### config.mk
export PLATFORM = ihp-sg13g2
export DESIGN_NAME = risc8_intc
export DESIGN_NICKNAME = d
export VERILOG_FILES = /design/src/rtl/risc8_intc.sv
export SDC_FILE = /design/constraint.sdc
export NUM_CORES = 1
export LEC_CHECK = 0
export BUFFER_PORTS_ARGS = -buffer_cell sg13g2_buf_2
export CORE_UTILIZATION = 45
export CTS_BUF_LIST = sg13g2_buf_2 sg13g2_buf_4 sg13g2_buf_8
export CTS_CLUSTER_DIAMETER = 80
export DETAILED_ROUTE_END_ITERATION = 8
export GPL_ROUTABILITY_DRIVEN = 0
export GPL_TIMING_DRIVEN = 1
export PLACE_DENSITY = 0.73
export SYNTH_ARGS = -nofsm -noshare
export SYNTH_HDL_FRONTEND = slang
export SYNTH_SLANG_ARGS = --single-unit
export TNS_END_PERCENT = 10
### constraint.sdc
create_clock -name clk -period 0.95 [get_ports clk]
set_input_delay 0.0475 -clock clk [delete_from_list [all_inputs] [get_ports clk]]
set_output_delay 0.0475 -clock clk [all_outputs]
set_load 0.005 [all_outputs]
### src/rtl/risc8_intc.sv
// risc8_intc: interrupt controller for the 8-bit RISC core, on the COM bus.
// It latches rising edges on the irq lines as pending bits and masks them.
// The lowest-numbered enabled pending line is dispatched as a one-cycle
// cpu_int pulse, with its vector on com_rd. No further dispatch happens until
// the core writes EOI.
// Ports:
//   clk, rst        clock; synchronous active-high reset
//   irq[N_IRQ]      request lines, rising-edge sensitive
//   com_addr/com_wr COM address and write data from the core
//   com_we          COM write strobe
//   com_rd          read data: vector during the cpu_int cycle, else register data
//   com_hit         read-mux select: address in window or cpu_int high
//   cpu_int         interrupt pulse to the core (registered)
// com_rd and com_hit decode com_addr combinationally so that reads complete
// in the same cycle as the address.
module risc8_intc #(
  parameter int unsigned N_IRQ     = 8,
  parameter logic [7:0]  BASE_ADDR = 8'hF0,
  parameter logic [7:0]  VEC_BASE  = 8'h10
) (
  input  logic             clk,
  input  logic             rst,
  input  logic [N_IRQ-1:0] irq,
  input  logic [7:0]       com_addr,
  input  logic [7:0]       com_wr,
  input  logic             com_we,
  output logic [7:0]       com_rd,
  output logic             com_hit,
  output logic             cpu_int
);

  typedef enum logic [1:0] {IDLE, SIGNAL, SERVICE} state_t;

  state_t           state, state_d;
  logic [N_IRQ-1:0] irq_q, mask, mask_d, pend, pend_d, pend_clr;
  logic [N_IRQ-1:0] rise, req;
  logic [2:0]       cur_id, cur_id_d, pick;
  logic             cpu_int_d;
  logic [7:0]       offset, reg_rd;
  logic             in_win, wr_mask, wr_pend, wr_eoi;

  // Address decode; subtraction keeps the window check correct near 8'hFF.
  assign offset  = com_addr - BASE_ADDR;
  assign in_win  = offset < 8'd4;
  assign wr_mask = com_we && in_win && (offset[1:0] == 2'd0);
  assign wr_pend = com_we && in_win && (offset[1:0] == 2'd1);
  assign wr_eoi  = com_we && in_win && (offset[1:0] == 2'd2);

  assign rise = irq & ~irq_q;
  assign req  = pend & mask;

  // Lowest-numbered enabled pending line; scanning downward leaves the lowest.
  always_comb begin
    pick = 3'd0;
    for (int i = int'(N_IRQ) - 1; i >= 0; i--) begin
      if (req[i]) pick = 3'(i);
    end
  end

  // Next-state and register-update logic.
  always_comb begin
    state_d   = state;
    cur_id_d  = cur_id;
    mask_d    = mask;
    pend_clr  = '0;
    pend_d    = pend;
    cpu_int_d = 1'b0;
    if (wr_mask) mask_d = com_wr[N_IRQ-1:0];
    if (wr_pend) pend_clr = com_wr[N_IRQ-1:0];
    case (state)
      IDLE: begin
        if (|req) begin
          state_d  = SIGNAL;
          cur_id_d = pick;
          for (int i = 0; i < int'(N_IRQ); i++) begin
            if (3'(i) == pick) pend_clr[i] = 1'b1;
          end
        end
      end
      SIGNAL:  state_d = SERVICE;  // EOI during the pulse cycle is ignored
      SERVICE: begin
        if (wr_eoi) begin
          state_d  = IDLE;
          cur_id_d = 3'd0;
        end
      end
      default: state_d = IDLE;
    endcase
    // A new edge wins over any clear in the same cycle.
    pend_d    = (pend & ~pend_clr) | rise;
    cpu_int_d = (state_d == SIGNAL);
  end

  // State and register flops.
  always_ff @(posedge clk) begin
    if (rst) begin
      state   <= IDLE;
      irq_q   <= '0;
      mask    <= '0;
      pend    <= '0;
      cur_id  <= 3'd0;
      cpu_int <= 1'b0;
    end else begin
      state   <= state_d;
      irq_q   <= irq;
      mask    <= mask_d;
      pend    <= pend_d;
      cur_id  <= cur_id_d;
      cpu_int <= cpu_int_d;
    end
  end

  // Register read mux.
  always_comb begin
    reg_rd = 8'h00;
    case (offset[1:0])
      2'd0:    reg_rd = 8'(mask);
      2'd1:    reg_rd = 8'(pend);
      2'd2:    reg_rd = 8'h00;
      default: reg_rd = {state != IDLE, 4'b0000, cur_id};
    endcase
  end

  // The vector overrides register data for the pulse cycle.
  assign com_hit = in_win | cpu_int;
  assign com_rd  = cpu_int ? (VEC_BASE + {5'b00000, cur_id})
                           : (in_win ? reg_rd : 8'h00);

endmodule

### ihp-sg13g2_excerpts/config.mk
# Excerpt of ihp-sg13g2/config.mk
# A value set with ?= is a default, which the design's own settings replace.
export DONT_USE_CELLS += \
sg13g2_lgcp_1 \
sg13g2_sighold \
sg13g2_slgcp_1 \
sg13g2_dfrbp_2
export MIN_ROUTING_LAYER    ?= Metal2
export MAX_ROUTING_LAYER    ?= Metal5
### ihp-sg13g2_excerpts/tech.lef
# Excerpt of ihp-sg13g2/lef/sg13g2_tech.lef
LAYER Metal1
  TYPE ROUTING ;
  DIRECTION HORIZONTAL ;
  PITCH 0.42 ;
  WIDTH 0.16 ;
END Metal1
LAYER Metal2
  TYPE ROUTING ;
  DIRECTION VERTICAL ;
  PITCH 0.48 ;
  WIDTH 0.20 ;
END Metal2
LAYER Metal3
  TYPE ROUTING ;
  DIRECTION HORIZONTAL ;
  PITCH 0.42 ;
  WIDTH 0.20 ;
END Metal3
LAYER Metal4
  TYPE ROUTING ;
  DIRECTION VERTICAL ;
  PITCH 0.48 ;
  WIDTH 0.20 ;
END Metal4
LAYER Metal5
  TYPE ROUTING ;
  DIRECTION HORIZONTAL ;
  PITCH 0.42 ;
  WIDTH 0.20 ;
END Metal5
# Excerpt of ihp-sg13g2/lef/sg13g2_stdcell.lef
SITE CoreSite
  CLASS CORE ;
  SIZE 0.48 BY 3.78 ;
END CoreSite
### ihp-sg13g2_excerpts/setRC.tcl
# Excerpt of ihp-sg13g2/setRC.tcl
# kohm/um and pF/um, for estimates until the routed wires are extracted.
set_layer_rc -layer Metal2 -resistance 2.53519E-03 -capacitance 1.69121E-04
set_layer_rc -layer Metal3 -resistance 1.54329E-03 -capacitance 1.82832E-04
set_layer_rc -layer Metal4 -resistance 6.31424E-04 -capacitance 1.66454E-04
set_layer_rc -layer Metal5 -resistance 6.84051E-04 -capacitance 8.57431E-05
set_wire_rc -signal -resistance 2.07259E-03 -capacitance 1.73072E-04
set_wire_rc -clock -resistance 2.48603E-03 -capacitance 1.44812E-04
### ihp-sg13g2_excerpts/cells.lib
/* Excerpt of the cell library that the flow read, with its values unchanged. It holds, for a
   selection of cell families, the type with the most total area after synthesis of the first run.
   It also covers part of the worst setup path after synthesis of the first run. Some of that path's
   arcs have their delay table, with only the index points near the path's slews and loads. Of an
   arc's conditions, only those that set its delay on the path are kept. The other tables are
   samples, cut to their first index points. Other cells, attributes and tables are omitted. */
/* ihp-sg13g2/lib/sg13g2_stdcell_typ_1p20V_25C.lib */
library (sg13g2_stdcell_typ_1p20V_25C) {
  delay_model : table_lookup;
  capacitive_load_unit (1,pf);
  leakage_power_unit : "1pW";
  time_unit : "1ns";
  voltage_unit : "1V";
  nom_temperature : 25;
  nom_voltage : 1.2;
  operating_conditions (sg13g2_stdcell_typ_1p20V_25C) {
    process : 1;
    temperature : 25;
    voltage : 1.2;
  }
  lu_table_template (TIMING_DELAY_7x7ds1) {
    variable_1 : input_net_transition;
    variable_2 : total_output_net_capacitance;
  }
  power_lut_template (passive_POWER_7x1ds1) {
    variable_1 : input_transition_time;
  }
  cell (sg13g2_a21o_1) {
    area : 12.7008;
    pin (X) {
      direction : "output";
      function : "((A1*A2)+B1)";
      max_capacitance : 0.3;
      timing () {
        related_pin : "A2";
        timing_sense : positive_unate;
        timing_type : combinational;
        when : "!B1";
        cell_fall (TIMING_DELAY_7x7ds1) {
          index_1 ("0.0186, 0.0966");
          index_2 ("0.001, 0.0234");
          values ( \
            "0.100553, 0.165033", \
            "0.131804, 0.196942" \
          );
        }
      }
    }
    pin (A1) {
      direction : "input";
      capacitance : 0.00271758;
    }
    pin (A2) {
      direction : "input";
      capacitance : 0.00280734;
    }
    pin (B1) {
      direction : "input";
      capacitance : 0.00263163;
    }
  }
  cell (sg13g2_a21oi_1) {
    area : 9.072;
    cell_leakage_power : 114.477;
    pin (Y) {
      direction : "output";
      function : "!((A1*A2)+B1)";
      max_capacitance : 0.3;
    }
    pin (A1) {
      direction : "input";
      capacitance : 0.00301392;
    }
    pin (A2) {
      direction : "input";
      capacitance : 0.00304949;
    }
    pin (B1) {
      direction : "input";
      capacitance : 0.00287829;
    }
  }
  cell (sg13g2_a22oi_1) {
    area : 10.8486;
    pin (Y) {
      direction : "output";
      function : "!((A1*A2)+(B1*B2))";
      max_capacitance : 0.3;
      timing () {
        related_pin : "A2";
        timing_sense : negative_unate;
        timing_type : combinational;
        when : "(A1 * B1)";
        cell_fall (TIMING_DELAY_7x7ds1) {
          index_1 ("0.0186, 0.0966");
          index_2 ("0.001, 0.0234, 0.039");
          values ( \
            "0.0483823, 0.143352, 0.207556", \
            "0.0785711, 0.180684, 0.24529" \
          );
        }
      }
    }
    pin (A1) {
      direction : "input";
      capacitance : 0.00310361;
    }
    pin (A2) {
      direction : "input";
      capacitance : 0.00309569;
    }
    pin (B1) {
      direction : "input";
      capacitance : 0.00303787;
    }
    pin (B2) {
      direction : "input";
      capacitance : 0.00301539;
    }
  }
  cell (sg13g2_dfrbpq_1) {
    area : 48.9888;
    cell_leakage_power : 510.516;
    pin (Q) {
      direction : "output";
      function : "IQ";
      max_capacitance : 0.3;
      timing () {
        related_pin : "CLK";
        timing_sense : non_unate;
        timing_type : rising_edge;
        cell_fall (TIMING_DELAY_7x7ds1) {
          index_1 ("0.0186, 0.0966");
          index_2 ("0.0234, 0.039, 0.0648");
          values ( \
            "0.209118, 0.243731, 0.300859", \
            "0.246853, 0.281603, 0.338701" \
          );
        }
      }
    }
    pin (CLK) {
      direction : "input";
      capacitance : 0.00276968;
      internal_power () {
        rise_power (passive_POWER_7x1ds1) {
          index_1 ("0.0186, 0.0966");
          values ( \
            "0.0110468, 0.0106605" \
          );
        }
      }
    }
    pin (D) {
      direction : "input";
      capacitance : 0.00141962;
    }
    pin (RESET_B) {
      direction : "input";
      capacitance : 0.00508666;
    }
    ff (IQ,IQN) {
      clear : "RESET_B'";
      clocked_on : "CLK";
      next_state : "D";
    }
  }
  cell (sg13g2_mux2_1) {
    area : 18.144;
    cell_leakage_power : 246.339;
    pin (X) {
      direction : "output";
      function : "(!S*A0)+(S*A1)";
      max_capacitance : 0.3;
    }
    pin (A0) {
      direction : "input";
      capacitance : 0.00278055;
    }
    pin (A1) {
      direction : "input";
      capacitance : 0.00288461;
    }
    pin (S) {
      direction : "input";
      capacitance : 0.00505031;
    }
  }
  cell (sg13g2_nand2b_1) {
    area : 9.072;
    cell_leakage_power : 128.618;
    pin (Y) {
      direction : "output";
      function : "!(!A_N*B)";
      max_capacitance : 0.3;
    }
    pin (A_N) {
      direction : "input";
      capacitance : 0.00224218;
    }
    pin (B) {
      direction : "input";
      capacitance : 0.00302537;
    }
  }
  cell (sg13g2_nand3_1) {
    area : 9.072;
    pin (Y) {
      direction : "output";
      function : "!(A*B*C)";
      max_capacitance : 0.3;
      timing () {
        related_pin : "A";
        timing_sense : negative_unate;
        timing_type : combinational;
        cell_fall (TIMING_DELAY_7x7ds1) {
          index_1 ("0.0966, 0.174, 0.3294");
          index_2 ("0.001, 0.0234, 0.039");
          values ( \
            "0.0694206, 0.217081, 0.310674", \
            "0.0856332, 0.252329, 0.347774", \
            "0.108146, 0.311207, 0.416124" \
          );
        }
      }
    }
    pin (A) {
      direction : "input";
      capacitance : 0.00287977;
    }
    pin (B) {
      direction : "input";
      capacitance : 0.00300949;
    }
    pin (C) {
      direction : "input";
      capacitance : 0.00297917;
    }
  }
  cell (sg13g2_nor2_1) {
    area : 7.2576;
    pin (Y) {
      direction : "output";
      function : "!(A+B)";
      max_capacitance : 0.3;
      timing () {
        related_pin : "A";
        timing_sense : negative_unate;
        timing_type : combinational;
        cell_rise (TIMING_DELAY_7x7ds1) {
          index_1 ("0.0966, 0.174, 0.3294");
          index_2 ("0.001, 0.0234");
          values ( \
            "0.0656106, 0.20404", \
            "0.078468, 0.231196", \
            "0.0942048, 0.278964" \
          );
        }
      }
    }
    pin (A) {
      direction : "input";
      capacitance : 0.00304068;
    }
    pin (B) {
      direction : "input";
      capacitance : 0.00291906;
    }
  }
  cell (sg13g2_nor2b_1) {
    area : 9.072;
    cell_leakage_power : 130.258;
    pin (Y) {
      direction : "output";
      function : "!(A+!B_N)";
      max_capacitance : 0.3;
      timing () {
        related_pin : "A";
        timing_sense : negative_unate;
        timing_type : combinational;
        cell_rise (TIMING_DELAY_7x7ds1) {
          index_1 ("0.0966, 0.174");
          index_2 ("0.001, 0.0234, 0.039");
          values ( \
            "0.0582541, 0.20336, 0.293643", \
            "0.0706163, 0.236802, 0.328509" \
          );
        }
      }
    }
    pin (A) {
      direction : "input";
      capacitance : 0.00292348;
    }
    pin (B_N) {
      direction : "input";
      capacitance : 0.00226593;
    }
  }
}
## Word-level counts from Yosys, hierarchy flattened

Cells that the tools add are included.

- Add/sub/neg operators: 2
- Multiply operators: 0
- Divide/modulo/power cells: 0
- Magnitude comparators: 1
- Eq/ne operators: 14
- Shifts and indexed selects: 0
- Muxes and demuxes: 28
- Bitwise operators: 7
- Reductions and logical operators: 11

Operators by type and width:

| cell | count |
|---|---|
| 2-to-1 mux 8 bit | 5 |
| 2-to-1 mux 3 bit | 10 |
| AND 8 bit | 3 |
| case mux 8 bit (3 select lines) | 1 |
| inverter 8 bit | 2 |
| equality test 3 bit, first input constant | 4 |
| less-than comparator 8 x 3 -> 1 bit, second input constant | 1 |
| 2-to-1 mux 1 bit | 8 |
| OR 8 bit | 1 |
| OR reduction 8 bit | 1 |
| subtractor 8 bit, second input constant | 1 |
| adder 5 x 3 -> 6 bit, first input constant | 1 |
| equality test 2 x 1 -> 1 bit, second input constant | 3 |
| equality test 2 x 3 -> 1 bit, first input constant | 2 |
| case mux 2 bit (3 select lines) | 1 |
| case mux 3 bit (2 select lines) | 1 |
| equality test 2 bit, second input constant | 2 |
| logical AND 1 bit | 4 |
| logical NOT 2 bit | 2 |
| 2-to-1 mux 2 bit | 2 |
| != test 2 bit, second input constant | 2 |
| nonzero test 2 bit | 2 |
| equality test 1 x 3 -> 1 bit, first input constant | 1 |
| logical NOT 3 bit | 1 |
| 2 further kinds | 2 |

- Bits in registers: 30
- Latch bits: 0
- RAM bits: 0
- Memory bits (read-only): 0
- Output and inout bits: 10
- Word-level logic and storage cells: 69
- Memories kept: 0

## Longest topological paths before layout

Gate-level depths: netlist of the first run.

- Depth after elaboration: 16
- Mapped depth: 6

## Least setup slack after synthesis of the first run

OpenSTA, ideal clock, no wires.

- Path type: register to register
- Start point: register state[0]
- End point: register pend[6]
- Library setup time: 119 ps
- Arrival: 815 ps
- Required time: 831 ps
- Path slack: 16 ps
- Stages on the path, launching flop included: 6
- Buffers on the path: 0
- Period minus slack after synthesis: 934 ps
- Cells stage by stage: dfrbpq_1 nor2_1 nand3_1 nor2b_1 a22oi_1 a21o_1

- Word-level cells in the longest chain between the ends: 5

Ends and longest elaborated chain:

| element | RTL line | RTL |
|---|---|---|
| from (decl) | 34 | `state_t state, state_d;` |
| from (signal assigned) | 104 | `state <= state_d;` |
| logical NOT 2 bit | 70 | `case (state)` |
| 2-to-1 mux 8 bit | 70 |  |
| inverter 8 bit | 90 | `pend_d = (pend & ~pend_clr) \| rise;` |
| AND 8 bit | 90 |  |
| OR 8 bit | 90 |  |
| to (signal assigned) | 107 | `pend <= pend_d;` |
| to (decl) | 35 | `logic [N_IRQ-1:0] irq_q, mask, mask_d, pend, pend_d, pend_clr;` |

Every way passes these cells.
A chain may end at the register's enable or synchronous reset.

## Final worst setup path of the first run

- Start point: register state[0]
- End point: register cur_id[0]

- Word-level cells in the longest chain between the ends: 3
- Elaborated cells between the ends (all ways): 7
- Classes of those cells: 3 x eq/ne; 1 x mux; 3 x reduce/logical

Ends and longest elaborated chain:

| element | RTL line | RTL |
|---|---|---|
| equality test 2 bit or logical NOT 2 bit (tied branches) | 70 |  |
| != test 2 bit (no source line) or nonzero test 2 bit (tied branches) | -- |  |
| AND reduction 3 bit (no source line) | -- |  |
| to (signal assigned) | 108 | `cur_id <= cur_id_d;` |
| to (decl) | 37 | `logic [2:0] cur_id, cur_id_d, pick;` |

Parallel ways exist; a longest one is shown, timed or not.

## Use of the excerpt's cells after synthesis of the first run

Cells by type:

| library cell | count | area of all instances (um^2) |
|---|---|---|
| dfrbpq_1 | 29 | 1,420.7 |
| nand2b_1 | 28 | 254.0 |
| nor2b_1 | 17 | 154.2 |
| a21oi_1 | 16 | 145.2 |
| mux2_1 | 6 | 108.9 |
| a22oi_1 | 7 | 75.9 |
| nor2_1 | 6 | 43.5 |
| a21o_1 | 1 | 12.7 |
| nand3_1 | 1 | 9.1 |
| other types (19) | 79 | 783.8 |
| all cells | 190 | 3,008.0 |

## Worst setup path after synthesis of the first run, arc by arc

OpenSTA, ideal clock, no wires.

- Path type: register to register
- Launch clock arrival: 0.0000 ns

Arc by arc:

| library cell | arc | edges | slew at the input (ns) | fanout | load (pF) | arc delay (ns) |
|---|---|---|---|---|---|---|
| dfrbpq_1 | CLK->Q | rise->fall | 0.0000 | 10 | 0.0298 | 0.2143 |
| nor2_1 | A->Y | fall->rise | 0.0977 | 6 | 0.0182 | 0.1723 |
| nand3_1 | A->Y | rise->fall | 0.1686 | 4 | 0.0101 | 0.1518 |
| nor2b_1 | A->Y | fall->rise | 0.1275 | 1 | 0.0032 | 0.0779 |
| a22oi_1 | A2->Y | rise->fall | 0.0650 | 1 | 0.0028 | 0.0742 |
| a21o_1 | A2->X | fall->fall | 0.0765 | 1 | 0.0014 | 0.1250 |

- Arrival: 0.8154 ns
- Required time: 0.8310 ns
- Path slack: 0.0156 ns

==> results of run 1 <==
## worst paths after layout
path | endpoint | slack [ns] | depth (start not counted)
hold / removal | mask[7]$_SDFFE_PP0P_ | 0.02 | 3
hold reg to reg | pend[7]$_SDFF_PP0_ | 0.30 | 2
setup / recovery | cur_id[0]$_SDFFE_PP0P_ | -0.05 | 8
setup reg to reg | cur_id[0]$_SDFFE_PP0P_ | -0.05 | 8
## where the power goes
group          switching [mW]  internal (mW)
Sequential             0.0195           1.71
Clock                   0.293          0.354
Combinational          0.0962          0.135
Total                   0.409           2.20
## metrics by stage
step                setup TNS [ns]  setup WS (ns)  power, mW  hold slack, ns  cells
floorplan                        0         0.0156       1.83           0.145    218
global placement            -0.404        -0.0614       1.91           0.203    301
detailed placement          -0.605        -0.0583       1.91           0.212    301
CTS                         -0.136        -0.0390       2.62         0.00262    337
global route                 -1.19         -0.113       2.73         0.00179    345
finish                      -0.188        -0.0461       2.61          0.0217    345
## metal layers
layer | GRT usage | up-vias
Metal5 | 0 | -
Metal4 | 0 | 0
Metal3 | 0.114 | 30
Metal2 | 0.179 | 751
Metal1 | - | 955
## flip-flops by register name, summed over array words and instances, names as in the netlist
register / flops
pend: 8
mask: 8
irq_q: 8
state: 2
cur_id: 3
## cells in the mapped netlist (all sizes together)
cell type	n	share of area
nor2b	17	0.051
inv	6	0.011
nor2	6	0.014
nor4	2	0.014
nand3b	5	0.021
nand2	23	0.057
nand2b	28	0.084
o21ai	10	0.030
buf	6	0.028
or3	1	0.0042
a21oi	17	0.053
nand3	1	0.0030
nand4	3	0.011
a22oi	7	0.025
nor3	4	0.012
a21o	1	0.0042
and4	1	0.0054
and2	6	0.018
dfrbpq	29	0.47
and3	2	0.0084
tiehi	1	0.0024
a221oi	5	0.024
mux2	6	0.036
or2	3	0.0090
## critical path: cells and delay by family (launching register included)
kind	cells	cell delay, ns
AND/OR/NAND/NOR	2	0.20
buffers and inverters	4	0.36
flip-flops	1	0.19
AO/OA/AOI/OAI	2	0.13
## area by class of cell
cell class                      count  area (sq um)  share of cell area
Inverter                            6          32.7             0.00722
Timing Repair Buffer              121          1160               0.256
Tie cell                           29           210              0.0465
Multi-Input combinational cell    148          1530               0.338
Clock buffer                        9           131              0.0289
Clock inverter                      3          16.3             0.00361
Sequential cell                    29          1450               0.320
## repair_timing
action | in CTS | in global routing
hold endpoints to repair | 13 | 2
setup buffers | 10 | 6
resized for setup | 20 | 17
pin swaps | 12 | 15
hold buffers | 14 | 2
cloned | 0 | 0
setup endpoints to repair | 16 | 21
## cell families after synthesis
kind of cell           after synthesis
AOI/OAI and AO/OA                   40
buffers and inverters               12
DFF                                 29
muxes                                6
other                                1
and+or+nand+nor                    102
==> flow_summary.ini, run 1 <==
[timing]
setup-violations-final = 7
skew_ns = 0.00454
worst_slack_ns = -0.0461
max_slew_margin = 0.925
rsz0062_at_grt = yes
finalCritPeriodShare = 1.05
fanout_violations = 0
worst_slew_pin_slew_ns = 0.188
hold_viol_final = 0
fin_crit_ns = 0.996
slew_viol_final = 0
fmax_ghz = 1.00

[floorplanning]
core_sq_um = 6440
die_h_um = 117
rows = 21
num_tap_cells = 0
initial_utilization = 0.467
die_w_um = 117
io_pins = 37
die_area_sq_um = 13600

[global_routing]
grt_max_degree = 9
grt_pass1_wl_um = 10800
grt_use_total = 0.0712
antenna_found_initial = 0
grt_overflow = 0
grt_pass1_vias = 1834

[clock_network]
clkTransAtPathRegs_ns = 0.04
cts_tree = built
cts_root_buf = buf_4
cts_buffer_depth = 2
cts_sinks = 29
cts_made_buffers = 9
ctsHtreeMaxLevel = 3
worstSkewPairLatency_ns = 0.22

[hold_path]
hp-class = in2reg
worstHoldStart = com_wr[7]

[job]
maxCapViolCount = 0

[detailed_routing]
wl_per_cell_um = 19.1
metal2_length_um = 3530
dr_wl_metal3_um = 2910
vias_per_cell = 5.03
drt_wl_total_um = 6590
top_layer_used = Metal4
drtPass1Iterations = 4
dr_wl_metal4_um = 156
ant_nets = 0
drtIter0Drc = 88
drc = 0
vias = 1736

[setup_path]
cp_slowest_cell = dfrbpq_1
critPathLaunch = state[0]$_SDFF_PP0_
end_kind = flip-flop
worstPathArrival_ns = 1.09
crit_path_frequent_cell = buf_1
startpoint_type = flip-flop
max_stage_delay_ns = 0.19
crit_fanout = 4
required_ns = 1.05
reg2reg_from = state[0]$_SDFF_PP0_
crit_type = reg2reg
cp_cell_sequence = nor2_2 -> buf_8 -> buf_4 -> o21ai_1 -> buf_1 -> buf_1 -> or2_1 -> a21oi_1

[cells_and_area]
n_fill_cell = 331
nNetsFinal = 371
area_delta_synth_final_pct = 50.4
finish.utilization = 0.703
design_area_sq_um = 4530
drive_above_1_share = 0.267
final_common_cell = buf_1
num_antenna_cells = 0
final_cell_mix = 55 x buf_1, 45 x buf_2, 29 x tiehi

[logic_synthesis]
synth_comb_area_leader = simple AND/OR/NAND/NOR gates
syn_area_sq_um = 3010
synth_area_per_cell_sq_um = 15.8
synth_xor_xnor_area_share = 0
syn_inst = 190
ys_warn_count = 1
ys_seq_area_frac = 0.472
synth-seq-cells = 29
ys_types = 28
synth-simple-area-share = 0.314
synth-compound-area-share = 0.137
synth_mux_area_frac = 0.0362

[place]
dpl-instance-area_sq_um = 3860
io_buffers = 36
hpwlAfterDp_um = 4920

[pwr]
power-per-cell-area_nw_per_um2 = 577
leakage_nw = 145
irDropWorstVdd_v = 0.00769

[outcome]
violations = setup timing
status = finished with violations
Power figures use the tool's default switching activity.
==> run 2, diff against run 1 <==
--- a/config.mk
+++ b/config.mk
@@ -12,7 +12,7 @@
 export DETAILED_ROUTE_END_ITERATION = 8
 export GPL_ROUTABILITY_DRIVEN = 0
 export GPL_TIMING_DRIVEN = 1
-export PLACE_DENSITY = 0.73
+export PLACE_DENSITY = 0.7
 export SYNTH_ARGS = -nofsm -noshare
 export SYNTH_HDL_FRONTEND = slang
 export SYNTH_SLANG_ARGS = --single-unit
==> constraint.sdc (replaced) <==
create_clock -name clk -period 1.2 [get_ports clk]
set_input_delay 0.06 -clock clk [delete_from_list [all_inputs] [get_ports clk]]
set_output_delay 0.06 -clock clk [all_outputs]
set_load 0.005 [all_outputs]
==> flow_summary.ini, run 2 (synthesized netlist as in run 1, its figures left out) <==
[outcome]
status = completed

[pwr]
p_seq_frac = 0.674
pwr-share-comb = 0.071
p_int_mw = 1.71
leakage_nw = 174
irDropWorstVdd_v = 0.00656
clkPwrFrac = 0.256
p_sw_frac = 0.157
total_power_mw = 2.03
power-per-cell-area_nw_per_um2 = 518
switchingPower_mw = 0.318

[detailed_routing]
drtIter0Drc = 55
vias = 1510
vias_per_cell = 5.24
ant_nets = 0
drtPass1Iterations = 4
drt_wl_total_um = 5840
wl_per_cell_um = 20.3
drc = 0

[job]
maxCapViolCount = 0

[global_routing]
grt_use_total = 0.0638
antenna_found_initial = 0
grt_max_degree = 9
grt_pass1_vias = 1608
grt_pass1_wl_um = 9480
grt_overflow = 0

[setup_path]
startpoint_type = flip-flop
required_ns = 1.14
end_kind = output port
crit_fanout = 4
worstPathArrival_ns = 1.03
crit_type = reg2out

[cells_and_area]
finish.utilization = 0.608
design_area_sq_um = 3920
final_cell_mix = 39 x buf_2, 29 x dfrbpq_1, 29 x tiehi
nNetsFinal = 314
finalNonFillerCells = 288
reg.largest.list = irq_q: 8 flops, mask: 8 flops, pend: 8 flops
area_delta_synth_final_pct = 30.2
final_common_cell = buf_2
num_antenna_cells = 0
drive_above_1_share = 0.188

[timing]
fanout_violations = 0
hold_ws_ns = 0.0221
skew_ns = 0.00484
worst_slew_pin_slew_ns = 0.339
worst_slack_ns = 0.111
fin_tns_setup_ns = 0
rsz0062_at_grt = yes
max_slew_margin = 0.865
slew_viol_final = 0
hold_viol_final = 0
finalCritPeriodShare = 0.907
setup-violations-final = 0
fin_crit_ns = 1.09
fmax_ghz = 0.919

[floorplanning]
io_pins = 37
die_w_um = 117
core_sq_um = 6440
num_tap_cells = 0
rows = 21
initial_utilization = 0.467
die_area_sq_um = 13600
die_h_um = 117

[place]
dp_worst_setup_slack_ns = 0.0588
dpl-instance-area_sq_um = 3590
hpwlAfterDp_um = 4570
dp.cells = 265
io_buffers = 36

[clock_network]
cts_root_buf = buf_4
cts_tree = built
ctsHtreeMaxLevel = 3
cts_sinks = 29
worstSkewPairLatency_ns = 0.22
clkTransAtPathRegs_ns = 0.04
cts_made_buffers = 9
cts_buffer_depth = 2

[hold_path]
hp-class = in2reg
## run 2: path summary, 6_finish.rpt
path,start,to,slack [ns],cells after the start
setup reg to reg,pend[2]$_SDFF_PP0_,pend[5]$_SDFF_PP0_,0.12,5
hold reg to reg,irq_q[7]$_SDFF_PP0_,pend[7]$_SDFF_PP0_,0.30,2
hold / removal,com_wr[5],mask[5]$_SDFFE_PP0P_,0.02,3
setup / recovery,state[0]$_SDFF_PP0_,com_rd[7],0.11,6
## run 2: what timing repair did
action	4_1_cts	5_1_grt
setup buffers	0	1
hold endpoints to repair	8	2
setup endpoints to repair	0	8
hold buffers	8	2
resized for setup	0	2
## run 2: area by class of cell
type,instances,area (sq um)
Clock buffer,9,131
Clock inverter,3,16.3
Fill cell,366,2520
Inverter,6,32.7
Multi-Input combinational cell,148,1460
Sequential cell,29,1420
Tie cell,29,210
Timing Repair Buffer,64,642
## run 2: layer usage
metal   routed length [um]  global-route usage  vias up
Metal2                3000               0.154      644
Metal4                 145             0.00419        0
Metal5                   0                   0        -
Metal3                2690               0.104       23
Metal1                   -                   -      843
## run 2: power groups by stage
stage               combinational [mW]  clock (mW)  sequential, mW
finish                           0.143       0.519            1.37
floorplan                       0.0786           0            1.37
detailed placement               0.122           0            1.38
global route                     0.161       0.580            1.37
CTS                              0.138       0.536            1.37
global placement                 0.121           0            1.38
## run 2: critical path, cell delays in order, from the launching register on
cell and delay, ns:
dfrbpq_1 0.20, nor2_1 0.15, buf_1 0.15, a21oi_1 0.08, a22oi_1 0.10, nor3_1 0.05
buf_2 0.08
==> run 3, diff against run 2 <==
--- a/config.mk
+++ b/config.mk
@@ -9,6 +9,7 @@
 export CORE_UTILIZATION = 45
 export CTS_BUF_LIST = sg13g2_buf_2 sg13g2_buf_4 sg13g2_buf_8
 export CTS_CLUSTER_DIAMETER = 80
+export CTS_CLUSTER_SIZE = 7
 export DETAILED_ROUTE_END_ITERATION = 8
 export GPL_ROUTABILITY_DRIVEN = 0
 export GPL_TIMING_DRIVEN = 1
==> constraint.sdc (replaced) <==
create_clock -name clk -period 1.4 [get_ports clk]
set_input_delay 0.07 -clock clk [delete_from_list [all_inputs] [get_ports clk]]
set_output_delay 0.07 -clock clk [all_outputs]
set_load 0.005 [all_outputs]
==> flow_summary.ini, run 3 (synthesized netlist as in run 1, its figures left out) <==
[clock_network]
ctsHtreeMaxLevel = 3
cts_sinks = 29
cts_made_buffers = 9
cts_buffer_depth = 2
worstSkewPairLatency_ns = 0.22
cts_setup_buffers = 0
clkTransAtPathRegs_ns = 0.04
cts_root_buf = buf_4
cts_tree = built

[timing]
setup-violations-final = 0
fin_tns_setup_ns = 0
fin_crit_ns = 1.23
worst_slew_pin_slew_ns = 0.480
fanout_violations = 0
fmax_ghz = 0.813
slew_viol_final = 0
worst_slack_ns = 0.170
skew_ns = 0.00609
finalCritPeriodShare = 0.879
rsz0062_at_grt = no
hold_ws_ns = 0.0240
hold_viol_final = 0
max_slew_margin = 0.809

[pwr]
total_power_mw = 1.73
switchingPower_mw = 0.269
p_int_mw = 1.46
irDropWorstVdd_v = 0.00288
leakage_nw = 182
pwr-share-comb = 0.069
p_seq_frac = 0.675
p_sw_frac = 0.155
clkPwrFrac = 0.256
power-per-cell-area_nw_per_um2 = 452

[setup_path]
max_stage_delay_ns = 0.40
end_kind = output port
worstPathArrival_ns = 1.16
crit_fanout = 6
startpoint_type = primary input
required_ns = 1.33
cp_slowest_cell = nor3_1
crit_path_frequent_cell = buf_2
cp_cell_sequence = buf_2 -> and4_2 -> nand2_2 -> nor3_1 -> nand2_1 -> o21ai_1 -> buf_2
worstReg2RegEnd = pend[5]$_SDFF_PP0_
crit_type = in2out
reg2regPathDepth = 5
reg2reg_from = state[0]$_SDFF_PP0_
rrSetupSlack_ns = 0.24

[job]
maxCapViolCount = 0

[global_routing]
grt_pass1_wl_um = 9050
grt_max_degree = 9
grt_overflow = 0
antenna_found_initial = 0
grt_pass1_vias = 1553
grt_use_total = 0.0608

[detailed_routing]
vias_per_cell = 5.28
drtIter0Drc = 76
vias = 1474
drc = 0
ant_nets = 0
drtPass1Iterations = 4
drt_wl_total_um = 5690
wl_per_cell_um = 20.4

[floorplanning]
die_area_sq_um = 13600
die_h_um = 117
io_pins = 37
initial_utilization = 0.467
num_tap_cells = 0
core_sq_um = 6440
rows = 21
die_w_um = 117

[place]
io_buffers = 36
hpwlAfterDp_um = 4450
dp_worst_setup_slack_ns = 0.207

[outcome]
status = completed

[cells_and_area]
nNetsFinal = 305
final_cell_mix = 37 x buf_2, 29 x dfrbpq_1, 29 x tiehi
drive_above_1_share = 0.186
final_common_cell = buf_2
finish.utilization = 0.595
num_antenna_cells = 0
area_delta_synth_final_pct = 27.3
reg.largest.list = irq_q: 8 flops, mask: 8 flops, pend: 8 flops

[hold_path]
worstHoldStart = com_wr[4]
hp-class = in2reg
min_to = mask[4]$_SDFFE_PP0P_
whs_path_depth = 3
-- run 3: cell count changes in the layout (fill, tap and decap cells not counted) --
cell / delta
buf_1: -6
buf_2: -2
buf_4: +1
buf_8: -1
dlygate4sd3_1: -1
-- run 3: worst max-delay path by stage --
stage               cells past startpoint  slack [ns]                    to           startpoint
floorplan                               6        0.46  mask[5]$_SDFFE_PP0P_          com_addr[7]
global placement                        7        0.24             com_rd[2]          com_addr[7]
detailed placement                      7        0.21             com_rd[0]          com_addr[7]
CTS                                     7        0.20             com_rd[0]          com_addr[7]
global route                            5         0.1    pend[5]$_SDFF_PP0_  state[0]$_SDFF_PP0_
finish                                  7        0.17             com_rd[2]          com_addr[7]
-- run 3: metrics by stage --
step | cells | instance area, sq um
3_3_place_gp | 258 | 3540
4_1_cts | 272 | 3720
6_report | 279 | 3830
5_1_grt | 279 | 3830
2_1_floorplan | 218 | 3210
3_5_place_dp | 258 | 3540
-- run 3: layout make-up --
| type | instances | area [sq um] |
|---|---|---|
| inverters | 6 | 32.7 |
| clock inverters | 3 | 16.3 |
| fillers | 358 | 2610 |
| multi-input cells | 148 | 1460 |
| flip-flops and latches | 29 | 1420 |
| clock buffers | 9 | 131 |
| repair buffers | 55 | 555 |
| tie cells | 29 | 210 |
-- run 3: routing by layer --
metal   GRT usage  wire, um  vias to the layer above
Metal4    0.00140       184                        0
Metal3     0.0997      2620                       35
Metal1          -         -                      826
Metal2      0.148      2880                      613
Metal5          0         0                        -
-- run 3: critical path: cells and delay by family --
| kind | cells | cell delay (ns) |
|---|---|---|
| buffers and inverters | 2 | 0.16 |
| AOI/OAI and AO/OA | 1 | 0.07 |
| and+or+nand+nor | 4 | 0.86 |
-- run 3: timing repair --
| item | 4_1_cts | 5_1_grt |
|---|---|---|
| endpoints found under the hold margin | 3 | 7 |
| hold buffers | 2 | 7 |
| endpoints found under the setup margin | 0 | 0 |
| gates resized for setup | 0 | 0 |
-- run 3: power by group through the flow --
stage | Sequential [mW] | Clock, mW | Combinational, mW
floorplan | 1.18 | 0 | 0.0674
global placement | 1.18 | 0 | 0.102
detailed placement | 1.18 | 0 | 0.104
CTS | 1.17 | 0.458 | 0.107
global route | 1.17 | 0.500 | 0.134
finish | 1.17 | 0.443 | 0.119
